[config.mk]
export PLATFORM = asap7
export DESIGN_NAME = uart
export DESIGN_NICKNAME = d
export VERILOG_FILES = /design/src/rtl/uart.sv
export SDC_FILE = /design/constraint.sdc
export NUM_CORES = 1
export LEC_CHECK = 0
export ABC_AREA = 1
export ABC_CLOCK_PERIOD_IN_PS = 635
export BUFFER_PORTS_ARGS = -buffer_cell BUFx2_ASAP7_75t_R
export CAP_MARGIN = 20
export CORE_MARGIN = 1
export CORE_UTILIZATION = 30
export CORNER = TC
export CTS_BUF_LIST = BUFx8_ASAP7_75t_R
export CTS_CLUSTER_SIZE = 30
export DETAILED_ROUTE_END_ITERATION = 16
export GPL_TIMING_DRIVEN = 0
export PLACE_DENSITY = 0.43
export SLEW_MARGIN = 20
export SYNTH_ARGS = -nofsm -noshare
export SYNTH_HDL_FRONTEND = slang
export SYNTH_SLANG_ARGS = --single-unit
[constraint.sdc]
# times in ps, capacitances in fF
create_clock -name clk -period 635 [get_ports clk]
set_clock_uncertainty 10 [all_clocks]
set_input_delay 31.75 -clock clk [delete_from_list [all_inputs] [get_ports clk]]
set_output_delay 31.75 -clock clk [all_outputs]
set_load 1 [all_outputs]
[src/rtl/uart.sv]
// UART loopback: a transmitter serializes 7 data bits plus even parity onto an
// internal serial line, and a receiver on that line rebuilds {parity, data}.
//
// TX state | meaning
// ---------+-------------------------------------------------------
// TX_IDLE  | line held at 1, waiting for in_ready
// TX_START | driving the start bit (0)
// TX_DATA  | driving d0..d6, LSB first
// TX_PARITY| driving the even-parity bit
// TX_STOP  | driving the stop bit (1)
//
// RX state | meaning
// ---------+-------------------------------------------------------
// RX_IDLE  | waiting for the line to fall
// RX_START | waiting for the middle of the start bit to confirm it
// RX_DATA  | sampling d0..d6 at each bit centre
// RX_PARITY| sampling the parity bit
// RX_STOP  | sampling the stop bit; a good stop publishes the frame
module uart #(
    parameter int CLKS_PER_BIT = 2
) (
    input  logic       clk,
    input  logic       rst,
    input  logic [6:0] data_in,
    input  logic       in_ready,
    output logic [7:0] data_out,
    output logic       out_valid
);

    localparam int CNT_W = $clog2(CLKS_PER_BIT);
    localparam logic [CNT_W-1:0] BIT_LAST  = CNT_W'(CLKS_PER_BIT - 1);
    localparam logic [CNT_W-1:0] HALF_LAST = CNT_W'(CLKS_PER_BIT / 2 - 1);
    localparam logic [CNT_W-1:0] CNT_ONE   = CNT_W'(1);
    localparam logic [2:0]       LAST_IDX  = 3'd6;

    typedef enum logic [2:0] {
        TX_IDLE, TX_START, TX_DATA, TX_PARITY, TX_STOP
    } tx_state_t;

    typedef enum logic [2:0] {
        RX_IDLE, RX_START, RX_DATA, RX_PARITY, RX_STOP
    } rx_state_t;

    // Serial line between TX and RX; idles high.
    logic             line, line_n;

    tx_state_t        tx_state, tx_state_n;
    logic [CNT_W-1:0] tx_cnt, tx_cnt_n;
    logic [2:0]       tx_idx, tx_idx_n;
    logic [6:0]       tx_data, tx_data_n;
    logic             tx_par, tx_par_n;

    rx_state_t        rx_state, rx_state_n;
    logic [CNT_W-1:0] rx_cnt, rx_cnt_n;
    logic [2:0]       rx_idx, rx_idx_n;
    logic [6:0]       rx_data, rx_data_n;
    logic             rx_par, rx_par_n;
    logic [7:0]       data_out_n;
    logic             out_valid_n;

    // TX and RX state registers with synchronous reset.
    always_ff @(posedge clk) begin
        if (rst) begin
            line      <= 1'b1;
            tx_state  <= TX_IDLE;
            tx_cnt    <= '0;
            tx_idx    <= '0;
            tx_data   <= '0;
            tx_par    <= 1'b0;
            rx_state  <= RX_IDLE;
            rx_cnt    <= '0;
            rx_idx    <= '0;
            rx_data   <= '0;
            rx_par    <= 1'b0;
            data_out  <= 8'h00;
            out_valid <= 1'b0;
        end else begin
            line      <= line_n;
            tx_state  <= tx_state_n;
            tx_cnt    <= tx_cnt_n;
            tx_idx    <= tx_idx_n;
            tx_data   <= tx_data_n;
            tx_par    <= tx_par_n;
            rx_state  <= rx_state_n;
            rx_cnt    <= rx_cnt_n;
            rx_idx    <= rx_idx_n;
            rx_data   <= rx_data_n;
            rx_par    <= rx_par_n;
            data_out  <= data_out_n;
            out_valid <= out_valid_n;
        end
    end

    // TX next state: each bit lasts until the down-counter reaches zero; a
    // request seen at the end of the stop bit chains straight into a new frame.
    always_comb begin
        tx_state_n = tx_state;
        tx_cnt_n   = tx_cnt;
        tx_idx_n   = tx_idx;
        tx_data_n  = tx_data;
        tx_par_n   = tx_par;
        line_n     = line;
        unique case (tx_state)
            TX_IDLE: begin
                line_n = 1'b1;
                if (in_ready) begin
                    tx_state_n = TX_START;
                    tx_cnt_n   = BIT_LAST;
                    tx_data_n  = data_in;
                    tx_par_n   = ^data_in;
                    line_n     = 1'b0;
                end
            end
            TX_START: begin
                if (tx_cnt == '0) begin
                    tx_state_n = TX_DATA;
                    tx_cnt_n   = BIT_LAST;
                    tx_idx_n   = 3'd0;
                    line_n     = tx_data[0];
                    tx_data_n  = {1'b0, tx_data[6:1]};
                end else begin
                    tx_cnt_n = tx_cnt - CNT_ONE;
                end
            end
            TX_DATA: begin
                if (tx_cnt == '0) begin
                    tx_cnt_n = BIT_LAST;
                    if (tx_idx == LAST_IDX) begin
                        tx_state_n = TX_PARITY;
                        line_n     = tx_par;
                    end else begin
                        tx_idx_n  = tx_idx + 3'd1;
                        line_n    = tx_data[0];
                        tx_data_n = {1'b0, tx_data[6:1]};
                    end
                end else begin
                    tx_cnt_n = tx_cnt - CNT_ONE;
                end
            end
            TX_PARITY: begin
                if (tx_cnt == '0) begin
                    tx_state_n = TX_STOP;
                    tx_cnt_n   = BIT_LAST;
                    line_n     = 1'b1;
                end else begin
                    tx_cnt_n = tx_cnt - CNT_ONE;
                end
            end
            TX_STOP: begin
                if (tx_cnt == '0) begin
                    if (in_ready) begin
                        tx_state_n = TX_START;
                        tx_cnt_n   = BIT_LAST;
                        tx_data_n  = data_in;
                        tx_par_n   = ^data_in;
                        line_n     = 1'b0;
                    end else begin
                        tx_state_n = TX_IDLE;
                        line_n     = 1'b1;
                    end
                end else begin
                    tx_cnt_n = tx_cnt - CNT_ONE;
                end
            end
            default: begin
                tx_state_n = TX_IDLE;
                tx_cnt_n   = '0;
                line_n     = 1'b1;
            end
        endcase
    end

    // RX next state: the first wait is half a bit so every later sample lands
    // mid-bit; a low stop bit drops the frame without touching data_out.
    always_comb begin
        rx_state_n  = rx_state;
        rx_cnt_n    = rx_cnt;
        rx_idx_n    = rx_idx;
        rx_data_n   = rx_data;
        rx_par_n    = rx_par;
        data_out_n  = data_out;
        out_valid_n = 1'b0;
        unique case (rx_state)
            RX_IDLE: begin
                if (!line) begin
                    rx_state_n = RX_START;
                    rx_cnt_n   = HALF_LAST;
                    rx_idx_n   = 3'd0;
                end
            end
            RX_START: begin
                if (rx_cnt == '0) begin
                    if (line) begin
                        rx_state_n = RX_IDLE;
                    end else begin
                        rx_state_n = RX_DATA;
                        rx_cnt_n   = BIT_LAST;
                        rx_idx_n   = 3'd0;
                    end
                end else begin
                    rx_cnt_n = rx_cnt - CNT_ONE;
                end
            end
            RX_DATA: begin
                if (rx_cnt == '0) begin
                    rx_cnt_n  = BIT_LAST;
                    rx_data_n = {line, rx_data[6:1]};
                    if (rx_idx == LAST_IDX) begin
                        rx_state_n = RX_PARITY;
                    end else begin
                        rx_idx_n = rx_idx + 3'd1;
                    end
                end else begin
                    rx_cnt_n = rx_cnt - CNT_ONE;
                end
            end
            RX_PARITY: begin
                if (rx_cnt == '0) begin
                    rx_state_n = RX_STOP;
                    rx_cnt_n   = BIT_LAST;
                    rx_par_n   = line;
                end else begin
                    rx_cnt_n = rx_cnt - CNT_ONE;
                end
            end
            RX_STOP: begin
                if (rx_cnt == '0) begin
                    rx_state_n = RX_IDLE;
                    if (line) begin
                        data_out_n  = {rx_par, rx_data};
                        out_valid_n = 1'b1;
                    end
                end else begin
                    rx_cnt_n = rx_cnt - CNT_ONE;
                end
            end
            default: begin
                rx_state_n = RX_IDLE;
                rx_cnt_n   = '0;
            end
        endcase
    end

endmodule

# --- Word level (Yosys, flattened, before mapping) ---
# Index checks and enable logic that the tools add are counted.
word_totals:
  regBits: 40
  input_bits: 10
  wordCells: 116
op_classes:
  addsub: 4
  n_eq_ne: 24
  muxes: 53
  bitwise: 2
  reduce_logical: 20
op_table:
  columns: ["cell", "count"]
  rows:
  - ["3-bit two-way mux", 19]
  - ["7-bit two-way mux", 5]
  - ["3-bit one-hot mux with 5 select lines", 2]
  - ["2-bit inequality test (second input constant)", 14]
  - ["7-bit one-hot mux with 4 select lines", 1]
  - ["1-bit two-way mux", 19]
  - ["3-bit by 2-bit == test with 1-bit output (second input constant)", 4]
  - ["3-bit == test (second input constant)", 4]
  - ["4-bit AND reduction", 3]
  - ["6-bit AND reduction", 2]
  - ["3-bit one-hot mux with 3 select lines", 1]
  - ["7-bit XOR reduction", 1]
  - ["3-bit by 1-bit adder with 3-bit output (second input constant)", 2]
  - ["3-bit by 1-bit == test with 1-bit output (second input constant)", 2]
  - ["3-bit zero test", 2]
  - ["3-bit one-hot mux with 2 select lines", 1]
  - ["2-bit AND reduction", 3]
  - ["3-bit OR reduction", 2]
  - ["1-bit one-hot mux with 5 select lines", 1]
  - ["5-bit AND reduction", 1]
  - ["1-bit one-hot mux with 4 select lines", 1]
  - ["2-bit nonzero test", 2]
  - ["4-bit nonzero test", 1]
  - ["1-bit one-hot mux with 3 select lines", 1]
  - ["7 further kinds", 9]

# --- Longest topological paths before layout ---
# Gate-level depths: netlist of run 1.
logic_depth:
  depth_word: 4
  mapped_depth: 8

# --- Worst setup path before layout of run 1 ---
# OpenSTA, ideal clock, no wires.
synth_timing:
  path_kind: "register -> register"
  from: "reg tx_state[1]"
  to: "reg tx_data[0]"
  setup_ps: 21.6
  arrival_time_ps: 236.9
  required_time_ps: 603.4
  path_slack_ps: 366.5
  path_stages_with_launch: 6
  n_path_buf: 0
  synth_period_minus_slack_ps: 268.5
  cell_sequence: "DFFHQNx1 > NAND3x2 > NAND2x2 > OAI21x1 > OAI21x1 > AOI21x1"
synth_via:
  elab_chain_len: 3
  elab_cells_between_ends: 11
  classes_between: "eq/ne (7); mux (1); reduce/logical (3)"
synth_lines:
  columns: ["item", "line_no", "text"]
  rows:
  - ["start, declared", "47", "tx_state_t tx_state, tx_state_n;"]
  - ["start signal, assigned", "79", "tx_state <= tx_state_n;"]
  - ["3-bit == test (tied with other cells)", "103", "unique case (tx_state)"]
  - ["4-bit nonzero test (no line) / 2-bit inequality test (equally long branches)", null, null]
  - ["5-bit AND reduction (no line)", null, null]
  - ["end signal, assigned", "82", "tx_data <= tx_data_n;"]
  - ["end, declared", "50", "logic [6:0] tx_data, tx_data_n;"]
# Several ways; a longest one is shown, not always the timed one.
# A chain may end at the register's enable or synchronous reset.

# --- Worst setup path after layout of run 1 ---
# Same ends and word-level chain as after synthesis.

==> results of run 1 <==
-- cells in the mapped netlist, types with 3 or more instances --
library cell	n	area [sq um]
OA21x2	13	1.327
DFFHQNx1	40	11.66
OAI21x1	24	2.799
BUFx3	4	0.3499
NAND2x2	4	0.5832
INVx2	3	0.1750
AND2x2	3	0.2624
AOI21x1	26	3.033
AND3x1	9	0.7873
AOI211x1	5	0.8748
NOR2x1	18	1.575
NAND2x1	36	3.149
INVx1	39	1.706
OR3x1	3	0.2624
AO21x1	5	0.4374
NAND3x1	21	3.368
OA211x2	7	0.8165
BUFx2	3	0.2187
NOR2x2	7	1.021
XOR2x2	6	0.9623
-- cell type report --
| type | count | share of cell area (%) |
|---|---|---|
| repair buffers | 19 | 3.193 |
| inverters | 45 | 5.076 |
| clock buffers | 5 | 2.017 |
| well taps | 82 | 5.513 |
| multi-input cells | 197 | 53.01 |
| flip-flops and latches | 40 | 26.89 |
| plain buffers | 13 | 3.664 |
| clock inverters | 3 | 0.6387 |
-- critical path: stages (launching register included) --
cell	delay, ps
DFFHQNx1	91
NAND3x2	66
NAND2x2	25
OAI21x1	51
OAI21x1	20
AOI21x1	13
-- placed cells by master, fill, tap and decap left out, types with 2 or more instances in the layout --
cell | synthesis | routed
NAND2x1 | 36 | 36
BUFx3 | 4 | 4
NAND2x2 | 4 | 4
BUFx12f | 2 | 2
XOR2x2 | 6 | 6
OA211x2 | 7 | 7
AND3x1 | 9 | 9
NOR2x1 | 18 | 18
NOR2x2 | 7 | 7
AOI211x1 | 5 | 5
XNOR2x2 | 2 | 2
BUFx8 | 0 | 5
AND2x2 | 3 | 3
INVx2 | 3 | 3
NAND3x1 | 21 | 21
INVx5 | 2 | 2
NAND3x2 | 2 | 2
AND4x1 | 2 | 2
BUFx2 | 3 | 22
INVx1 | 39 | 39
OAI21x1 | 24 | 24
DFFHQNx1 | 40 | 40
BUFx5 | 2 | 2
AOI21x1 | 26 | 26
OR3x1 | 3 | 3
INVx6 | 1 | 2
OA21x2 | 13 | 13
AO21x1 | 5 | 5
-- final timing paths --
check                   start         end  slack (ps)
hold / removal            rst      tx_par          14
hold reg to reg        rx_par      rx_par          47
setup / recovery  tx_state[1]  tx_data[0]         340
setup reg to reg  tx_state[1]  tx_data[0]         340
-- cells by family after synthesis --
family / synth area share, %
and+or+nand+nor: 32.31
DFF: 30.34
buffers and inverters: 9.860
AOI/OAI and AO/OA: 24.16
xor gates and xnor gates: 3.337
-- flip-flops by register name, summed over array words and instances, names as in the netlist, 3 cells and up --
name      count
tx_state      3
rx_idx        3
rx_data       7
tx_idx        3
data_out      8
rx_state      3
tx_data       7
-- power breakdown --
| part | total [mW] | internal [mW] | switching, mW |
|---|---|---|---|
| Clock | 0.0599 | 0.0295 | 0.0305 |
| Sequential | 0.109 | 0.0987 | 0.0107 |
| Combinational | 0.192 | 0.0673 | 0.125 |
-- stage by stage --
step                      worst slack, ps  hold slack (ps)  instances  util [%]
final                               340.1            14.14        404     34.72
after detailed placement            337.7            46.94        395     33.74
after floorplan                     366.5            31.26        295         -
after CTS                           340.9            12.74        404     34.72
after global routing                330.2            13.59        404     34.72
after global placement              337.5            46.55        395     33.74
-- routing by layer --
metal | track usage (%) | vias to the layer above | routed length (um)
M7 | 0 | - | 0
M6 | 0 | 0 | 0
M5 | 1.623 | 0 | 12
M4 | 1.656 | 12 | 26
M3 | 9.398 | 40 | 311
M2 | 11.68 | 1269 | 313
M1 | - | 1009 | -
-- what timing repair did --
action	4_1_cts	5_1_grt
hold buffers	1	0
resized for setup	0	0
endpoints found under the hold margin	1	0
==> results.cfg, run 1 <==
[status]
status = complete, no violations

[clocking]
clock_latency_ps = 50
path_clk_slew_ps = 18
cts_tree = built
htree_levels = 2
post-cts-setup-buffers = 0
root_buffer = BUFx8
cts.sinks = 40
numCtsBuffers = 5
clockBufferDepth = 2

[global_route]
grt_overflow = 0
gr-usage-all-layers_pct = 4.966
grt_max_degree = 15
grt_pass1_wl_um = 1120
grt_pass1_vias = 2328

[die]
core-area_sq_um = 124.9
rows = 41
initial_utilization_pct = 30.77
io_pins = 19
die_area_sq_um = 177.4
die_y_um = 13.32
die_x_um = 13.32

[final_layout]
fin_nets = 331
fin_area_sq_um = 43.38
area_growth_pct = 12.82
regArea_sq_um = 11.66
drive_gt1_share_pct = 28.88
multiInputGateArea_sq_um = 22.99
antenna_cells = 0
fillCellCount = 625

[setup_path]
worstSetupPathType = reg -> reg
cp.arrival_ps = 320
cp.required_ps = 660
reg2reg_depth = 5
crit_path_end_kind = flop
start_kind = flop
path_max_fanout = 8

[logic_synthesis]
yosys_warnings = 1
ys.flop_type = DFFHQNx1
netlist_instances = 295
async_flop_share_pct = 0
ys_ff_latch = 40
yosysSeqAreaShare_pct = 30.34
synth_cell_types = 33
avgSynthCellArea_sq_um = 0.1303
syn-num-nets = 305
synth_area_sq_um = 38.45

[detailed_routing]
ant_nets = 0
vias_per_cell = 5.767
wl_per_cell_um = 1.644
vias = 2330
routed_wl_um = 664
drc_errors = 0
drt_iter0_drc = 41
dr.pass1.iters = 4

[power]
p_leak_nw = 37.31
total_power_uw = 361.4
powerDensity_nw_per_um2 = 8331
max-vdd-ir-drop_mv = 4.343

[sta]
setup_viol = 0
max-slew-margin-rel_pct = 67.68
min_period_ps = 294.9
setup_tns_ps = 0
rsz0062_at_grt = no
max_freq_mhz = 3391
final-hold-violation-count = 0
fin_crit_sh_pct = 46.44
finalMaxSlewViolations = 0
worst_slew_pin_slew_ps = 103.4

[min_path]
holdPathStages = 4
hold_class = in -> reg

[run]
cap_violations = 0

[placed_design]
dp_hpwl_um = 491.9
dpl_cell_area_sq_um = 42.15
gp_congestion = 0.4924
portBuffers = 18
No activity file was read; power rests on OpenSTA's default activity.
==> run 2: changes to the inputs <==
--- a/config.mk
+++ b/config.mk
@@ -6,7 +6,7 @@
 export NUM_CORES = 1
 export LEC_CHECK = 0
 export ABC_AREA = 1
-export ABC_CLOCK_PERIOD_IN_PS = 635
+export ABC_CLOCK_PERIOD_IN_PS = 240
 export BUFFER_PORTS_ARGS = -buffer_cell BUFx2_ASAP7_75t_R
 export CAP_MARGIN = 20
 export CORE_MARGIN = 1
@@ -16,7 +16,7 @@
 export CTS_CLUSTER_SIZE = 30
 export DETAILED_ROUTE_END_ITERATION = 16
 export GPL_TIMING_DRIVEN = 0
-export PLACE_DENSITY = 0.43
+export PLACE_DENSITY = 0.45
 export SLEW_MARGIN = 20
 export SYNTH_ARGS = -nofsm -noshare
 export SYNTH_HDL_FRONTEND = slang
==> constraint.sdc (replaced) <==
# times in ps, capacitances in fF
create_clock -name clk -period 240 [get_ports clk]
set_clock_uncertainty 10 [all_clocks]
set_input_delay 12 -clock clk [delete_from_list [all_inputs] [get_ports clk]]
set_output_delay 12 -clock clk [all_outputs]
set_load 1 [all_outputs]
==> run 2 against run 1 <==
- via count rose by 6.1%
- clock power grew to 2.6 times the previous value
- critical path type unchanged
- global-route usage shrank 0.081 points
- utilization up 2.8 points
- critical endpoint is now tx_idx[0]
- sequential share of layout area fell by 2.0 points
- the run now ends with negative setup slack unresolved
==> results.cfg, run 2 (same netlist as run 1, synthesis figures left out) <==
[final_layout]
top_register = data_out
largest_register_ffs = 8
most-common-layout-cells = DFFHQNx1, INVx1, NAND2x1
fillCellCount = 630
mostFrequentLayoutCell = DFFHQNx1
area_growth_pct = 21.84
antenna_cells = 0
fin_nets = 356
largestRegisters = data_out x8, rx_data x7, tx_data x7
drive_gt1_share_pct = 37.18

[placed_design]
portBuffers = 18
gp_congestion = 0.4864
dp_hpwl_um = 484.5

[detailed_routing]
vias_per_cell = 5.760
dr.pass1.iters = 3
drt_iter0_drc = 50
drc_errors = 0
wl_per_cell_um = 1.557
ant_nets = 0
vias = 2471
routed_wl_um = 668

[sta]
finalMaxSlewViolations = 0
worst_slew_pin_slew_ps = 67.01
hold_ws_ps = 3.500
fin_crit_sh_pct = 103.4
max_freq_mhz = 4029
setup_viol = 9
fin_ws_ps = -8.198
min_period_ps = 248.2
max-slew-margin-rel_pct = 79.06
final-hold-violation-count = 0
rsz0062_at_grt = yes

[clocking]
numCtsBuffers = 5
clock_latency_ps = 49
path_clk_slew_ps = 18
cts.sinks = 40
clockBufferDepth = 2
cts_tree = built
htree_levels = 2
root_buffer = BUFx8

[min_path]
holdPathEnd = tx_data[1]
hold_class = in -> reg
hold_start = data_in[1]
holdPathStages = 5

[setup_path]
crit_path_end_kind = flop
crit_slowest_cell = DFFHQNx2
slowest_delay_ps = 60
start_kind = flop
path_cells = BUFx6f, INVx6, NAND3x2, BUFx12f, OAI21x1, BUFx3, OAI21x1, AOI21x1
crit_family = buffers and inverters
r2r_end = tx_idx[0]
crit_top_cell = OAI21x1
worstSetupPathType = reg -> reg
cp.arrival_ps = 276
r2r_setup_slack_ps = -8
path_buf_inv = 4
r2r-start = tx_state[1]
reg2reg_depth = 8
path_max_fanout = 5
cp.required_ps = 267

[power]
total_power_mw = 1.090
powerDensity_nw_per_um2 = 23270
max-vdd-ir-drop_mv = 9.315
p_leak_nw = 43.51

[die]
initial_utilization_pct = 30.77
io_pins = 19
die_x_um = 13.32
core-area_sq_um = 124.9
die_y_um = 13.32
die_area_sq_um = 177.4
rows = 41

[run]
cap_violations = 0

[global_route]
gr-usage-all-layers_pct = 4.885
grt_overflow = 0
grt_pass1_wl_um = 1109
grt_max_degree = 18
grt_pass1_vias = 2413

[status]
status = finished with violations
violations = negative setup slack
==> run 2: cell count changes in the layout (fill, tap and decap cells not counted), sizes merged <==
cell	before	now
BUF	37	62
==> run 2: area by class of cell <==
cell class,instances,area (sq um),share of cell area (%)
buffer,12,1.531,3.268
clock buffer,5,0.8748,1.867
clock inverter,3,0.2770,0.5913
inverter,45,2.260,4.824
multi-input combinational,197,23.62,50.42
sequential,40,11.68,24.93
tap,82,2.391,5.104
timing repair buffer,45,4.214,8.995
==> run 2: per-layer routing <==
metal	part of all wire, %	wire, um	global-route usage, %
M7	0	0	0
M6	0	0	0
M5	2.4	16	1.577
M4	3.3	22	1.208
M3	49	326	9.811
M2	45	302	11.20
==> run 2: per-stage QoR <==
step / TNS [ps] / cells / worst slack, ps / cell area (sq um) / utilization (%)
finish: -54.80 / 429 / -8.198 / 46.85 / 37.50
global route: -120.4 / 429 / -15.02 / 46.85 / 37.50
CTS: -55.85 / 421 / -7.846 / 45.62 / 36.52
detailed placement: -566.1 / 395 / -35.92 / 42.34 / 33.89
global placement: -617.0 / 395 / -37.73 / 42.34 / 33.89
floorplan: -151.9 / 295 / -13.02 / 38.64 / -
==> run 2: power breakdown <==
group	leakage, nW	internal, mW	switching [mW]
Combinational	33.1	0.274	0.377
Clock	1.53	0.0780	0.0799
Sequential	8.88	0.262	0.0202
==> run 2: worst max path at each step <==
stage	start	to	slack, ps	cells after the start
3_3_place_gp	tx_state[1]	tx_data[6]	-38	5
4_1_cts	tx_state[1]	tx_idx[0]	-8	8
2_1_floorplan	tx_state[1]	tx_idx[1]	-13	7
5_1_grt	tx_state[1]	tx_idx[1]	-15	8
6_report	tx_state[1]	tx_idx[0]	-8	8
3_5_place_dp	tx_state[1]	tx_data[3]	-36	5
==> run 2: timing repair <==
action	in CTS	in global routing
gates resized for setup	4	8
hold buffers	3	0
hold endpoints to repair	5	0
pin swaps	16	21
setup endpoints to repair	31	22
setup buffers	16	8
==> run 2: worst reg2reg max path, delay by kind of cell (launching register included) <==
kind | cells | stage delay (ps)
AO/OA/AOI/OAI | 3 | 55
buffers and inverters | 4 | 93
flip-flops | 1 | 60
AND/OR/NAND/NOR | 1 | 19
==> run 3: changes to the inputs <==
--- a/config.mk
+++ b/config.mk
@@ -5,18 +5,17 @@
 export SDC_FILE = /design/constraint.sdc
 export NUM_CORES = 1
 export LEC_CHECK = 0
-export ABC_AREA = 1
 export ABC_CLOCK_PERIOD_IN_PS = 240
 export BUFFER_PORTS_ARGS = -buffer_cell BUFx2_ASAP7_75t_R
 export CAP_MARGIN = 20
 export CORE_MARGIN = 1
-export CORE_UTILIZATION = 30
+export CORE_UTILIZATION = 56
 export CORNER = TC
 export CTS_BUF_LIST = BUFx8_ASAP7_75t_R
 export CTS_CLUSTER_SIZE = 30
 export DETAILED_ROUTE_END_ITERATION = 16
 export GPL_TIMING_DRIVEN = 0
-export PLACE_DENSITY = 0.45
+export PLACE_DENSITY = 0.76
 export SLEW_MARGIN = 20
 export SYNTH_ARGS = -nofsm -noshare
 export SYNTH_HDL_FRONTEND = slang
==> run 3 against run 2 <==
- critical endpoint is now tx_data[0]
- count of clock-buffer cells in the layout unchanged
- the flow still finishes with violations (negative setup slack)
- sequential power increased by 5%
- setup slack got worse by 3.8 ps
==> results.cfg, run 3 <==
[setup_path]
cp.arrival_ps = 278
path_cells = AND3x4, AO221x2, NAND2x2, OA211x2
slowest_delay_ps = 80
cp.required_ps = 266
reg2reg_depth = 4
crit_path_end_kind = flop
worstSetupPathType = reg -> reg
start_kind = flop
path_max_fanout = 7
crit_slowest_cell = DFFHQNx2

[detailed_routing]
ant_nets = 0
routed_wl_um = 480
wl_per_cell_um = 1.441
vias_per_cell = 6.357
dr.pass1.iters = 4
vias = 2117
drc_errors = 0
drt_iter0_drc = 22

[sta]
setup_viol = 12
finalMaxSlewViolations = 0
min_period_ps = 252.0
fin_crit_sh_pct = 105.0
hold_ws_ps = 1.590
worst_slew_pin_slew_ps = 56.88
max-slew-margin-rel_pct = 82.22
max_freq_mhz = 3968
fin_ws_ps = -12.02
rsz0062_at_grt = yes
final-hold-violation-count = 0

[final_layout]
top_register = data_out
drive_gt1_share_pct = 45.52
largestRegisters = data_out x8, rx_data x7, tx_data x7
fin_cells = 333
antenna_cells = 0
fillCellCount = 282
most-common-layout-cells = DFFHQNx1, INVx1, NAND2x1
largest_register_ffs = 8
fin_area_sq_um = 36.97
mostFrequentLayoutCell = DFFHQNx1
fin_nets = 288
area_growth_pct = 16.76

[min_path]
hold_class = in -> reg
holdPathStages = 4

[logic_synthesis]
syn-num-nets = 252
post-synth-top-count-cell = DFFHQNx1
ys_ff_latch = 40
async_flop_share_pct = 0
synthTopCellsByCount = DFFHQNx1, INVx1, NAND2x1
synth_cell_types = 37
netlist_instances = 242
yosys_warnings = 1
avgSynthCellArea_sq_um = 0.1309
netlist.top_cell.by_area = DFFHQNx1
yosysSeqAreaShare_pct = 36.83
synth_top_cell_area_share_pct = 36.83
synthTopCellsByArea = DFFHQNx1, NAND2x1, OA211x2, XNOR2x2, INVx1
ys.flop_type = DFFHQNx1
synth_area_sq_um = 31.67

[clocking]
cts_tree = built
clock_latency_ps = 49
cts.sinks = 40
path_clk_slew_ps = 16
clockBufferDepth = 2
root_buffer = BUFx8
htree_levels = 2
numCtsBuffers = 5

[run]
cap_violations = 0

[global_route]
grt_max_degree = 14
grt_overflow = 0
grt_pass1_wl_um = 842
gr-usage-all-layers_pct = 7.206
grt_pass1_vias = 2000

[die]
die_y_um = 9.519
die_x_um = 9.519
io_pins = 19
initial_utilization_pct = 58.29
die_area_sq_um = 90.61
core-area_sq_um = 54.33
rows = 27

[placed_design]
dp_cells = 314
place_ws_ps = -15.73
dpl_cell_area_sq_um = 34.57
gp_congestion = 0.5295
portBuffers = 18
dp_hpwl_um = 349.7

[power]
p_leak_nw = 35.11
powerDensity_nw_per_um2 = 24220
max-vdd-ir-drop_mv = 6.439
total_power_uw = 895.7

[status]
violations = negative setup slack
status = finished with violations
## run 3: cell count changes in the layout (fill, tap and decap cells not counted), sizes merged, moves of 14 or more
cell / before / now
NAND3: 23 / 0
AOI21: 26 / 4
OAI21: 24 / 3
INV: 48 / 34
OA211: 7 / 21
## run 3: power by group
part / total, mW / switching, mW / internal [mW]
sequential: 0.295 / 0.0278 / 0.267
clock: 0.148 / 0.0722 / 0.0758
combinational: 0.453 / 0.213 / 0.240
## run 3: metal layers
metal  global-route usage (%)  vias up  wire length [um]  share of wire, %
M7                          0        -                 0                 0
M6                          0        0                 0                 0
M5                      2.111        0                12               2.5
M4                      2.343       12                39               8.1
M3                      14.26       74               233                49
M2                      16.35     1140               195                41
M1                          -      891                 -                 -
## run 3: timing repair
action / 4_1_cts / 5_1_grt
gates cloned: 1 / 0
pin swaps: 7 / 10
gates resized for setup: 2 / 6
hold endpoints to repair: 2 / 0
setup endpoints to repair: 12 / 17
setup buffers: 5 / 2
hold buffers: 3 / 0
## run 3: cell families after synthesis
logic type             share of synthesized area (%)
AO/OA/AOI/OAI                                  20.95
buffers and inverters                          9.116
flip-flops                                     36.83
XOR/XNOR                                       5.617
AND/OR/NAND/NOR                                27.49
## run 3: worst max-delay path, delay by kind of cell, from the launching register on
family / cells / cell delay (ps)
flops: 1 / 80
compound gates: 2 / 82
simple gates: 2 / 67
## run 3: final timing paths
kind                from    endpoint  slack, ps
max reg2reg  tx_state[0]  tx_data[0]        -12
min                  rst  tx_data[6]          2
max          tx_state[0]  tx_data[0]        -12
min reg2reg   tx_data[2]  tx_data[2]         48
## run 3: layout make-up
| type | instances | area [sq um] | area share (%) |
|---|---|---|---|
| inverter | 31 | 1.385 | 3.746 |
| tap | 54 | 1.575 | 4.259 |
| timing repair buffer | 29 | 2.377 | 6.427 |
| buffer | 15 | 1.589 | 4.298 |
| sequential | 40 | 11.68 | 31.59 |
| clock inverter | 3 | 0.2187 | 0.5915 |
| multi-input combinational | 156 | 17.28 | 46.73 |
| clock buffer | 5 | 0.8748 | 2.366 |
## run 3: stage by stage
| step | util (%) | TNS, ps |
|---|---|---|
| 2_1_floorplan | - | -6.428 |
| 3_3_place_gp | 63.63 | -70.76 |
| 3_5_place_dp | 63.63 | -83.19 |
| 4_1_cts | 67.23 | -61.46 |
| 5_1_grt | 68.06 | -165.1 |
| 6_report | 68.06 | -81.57 |
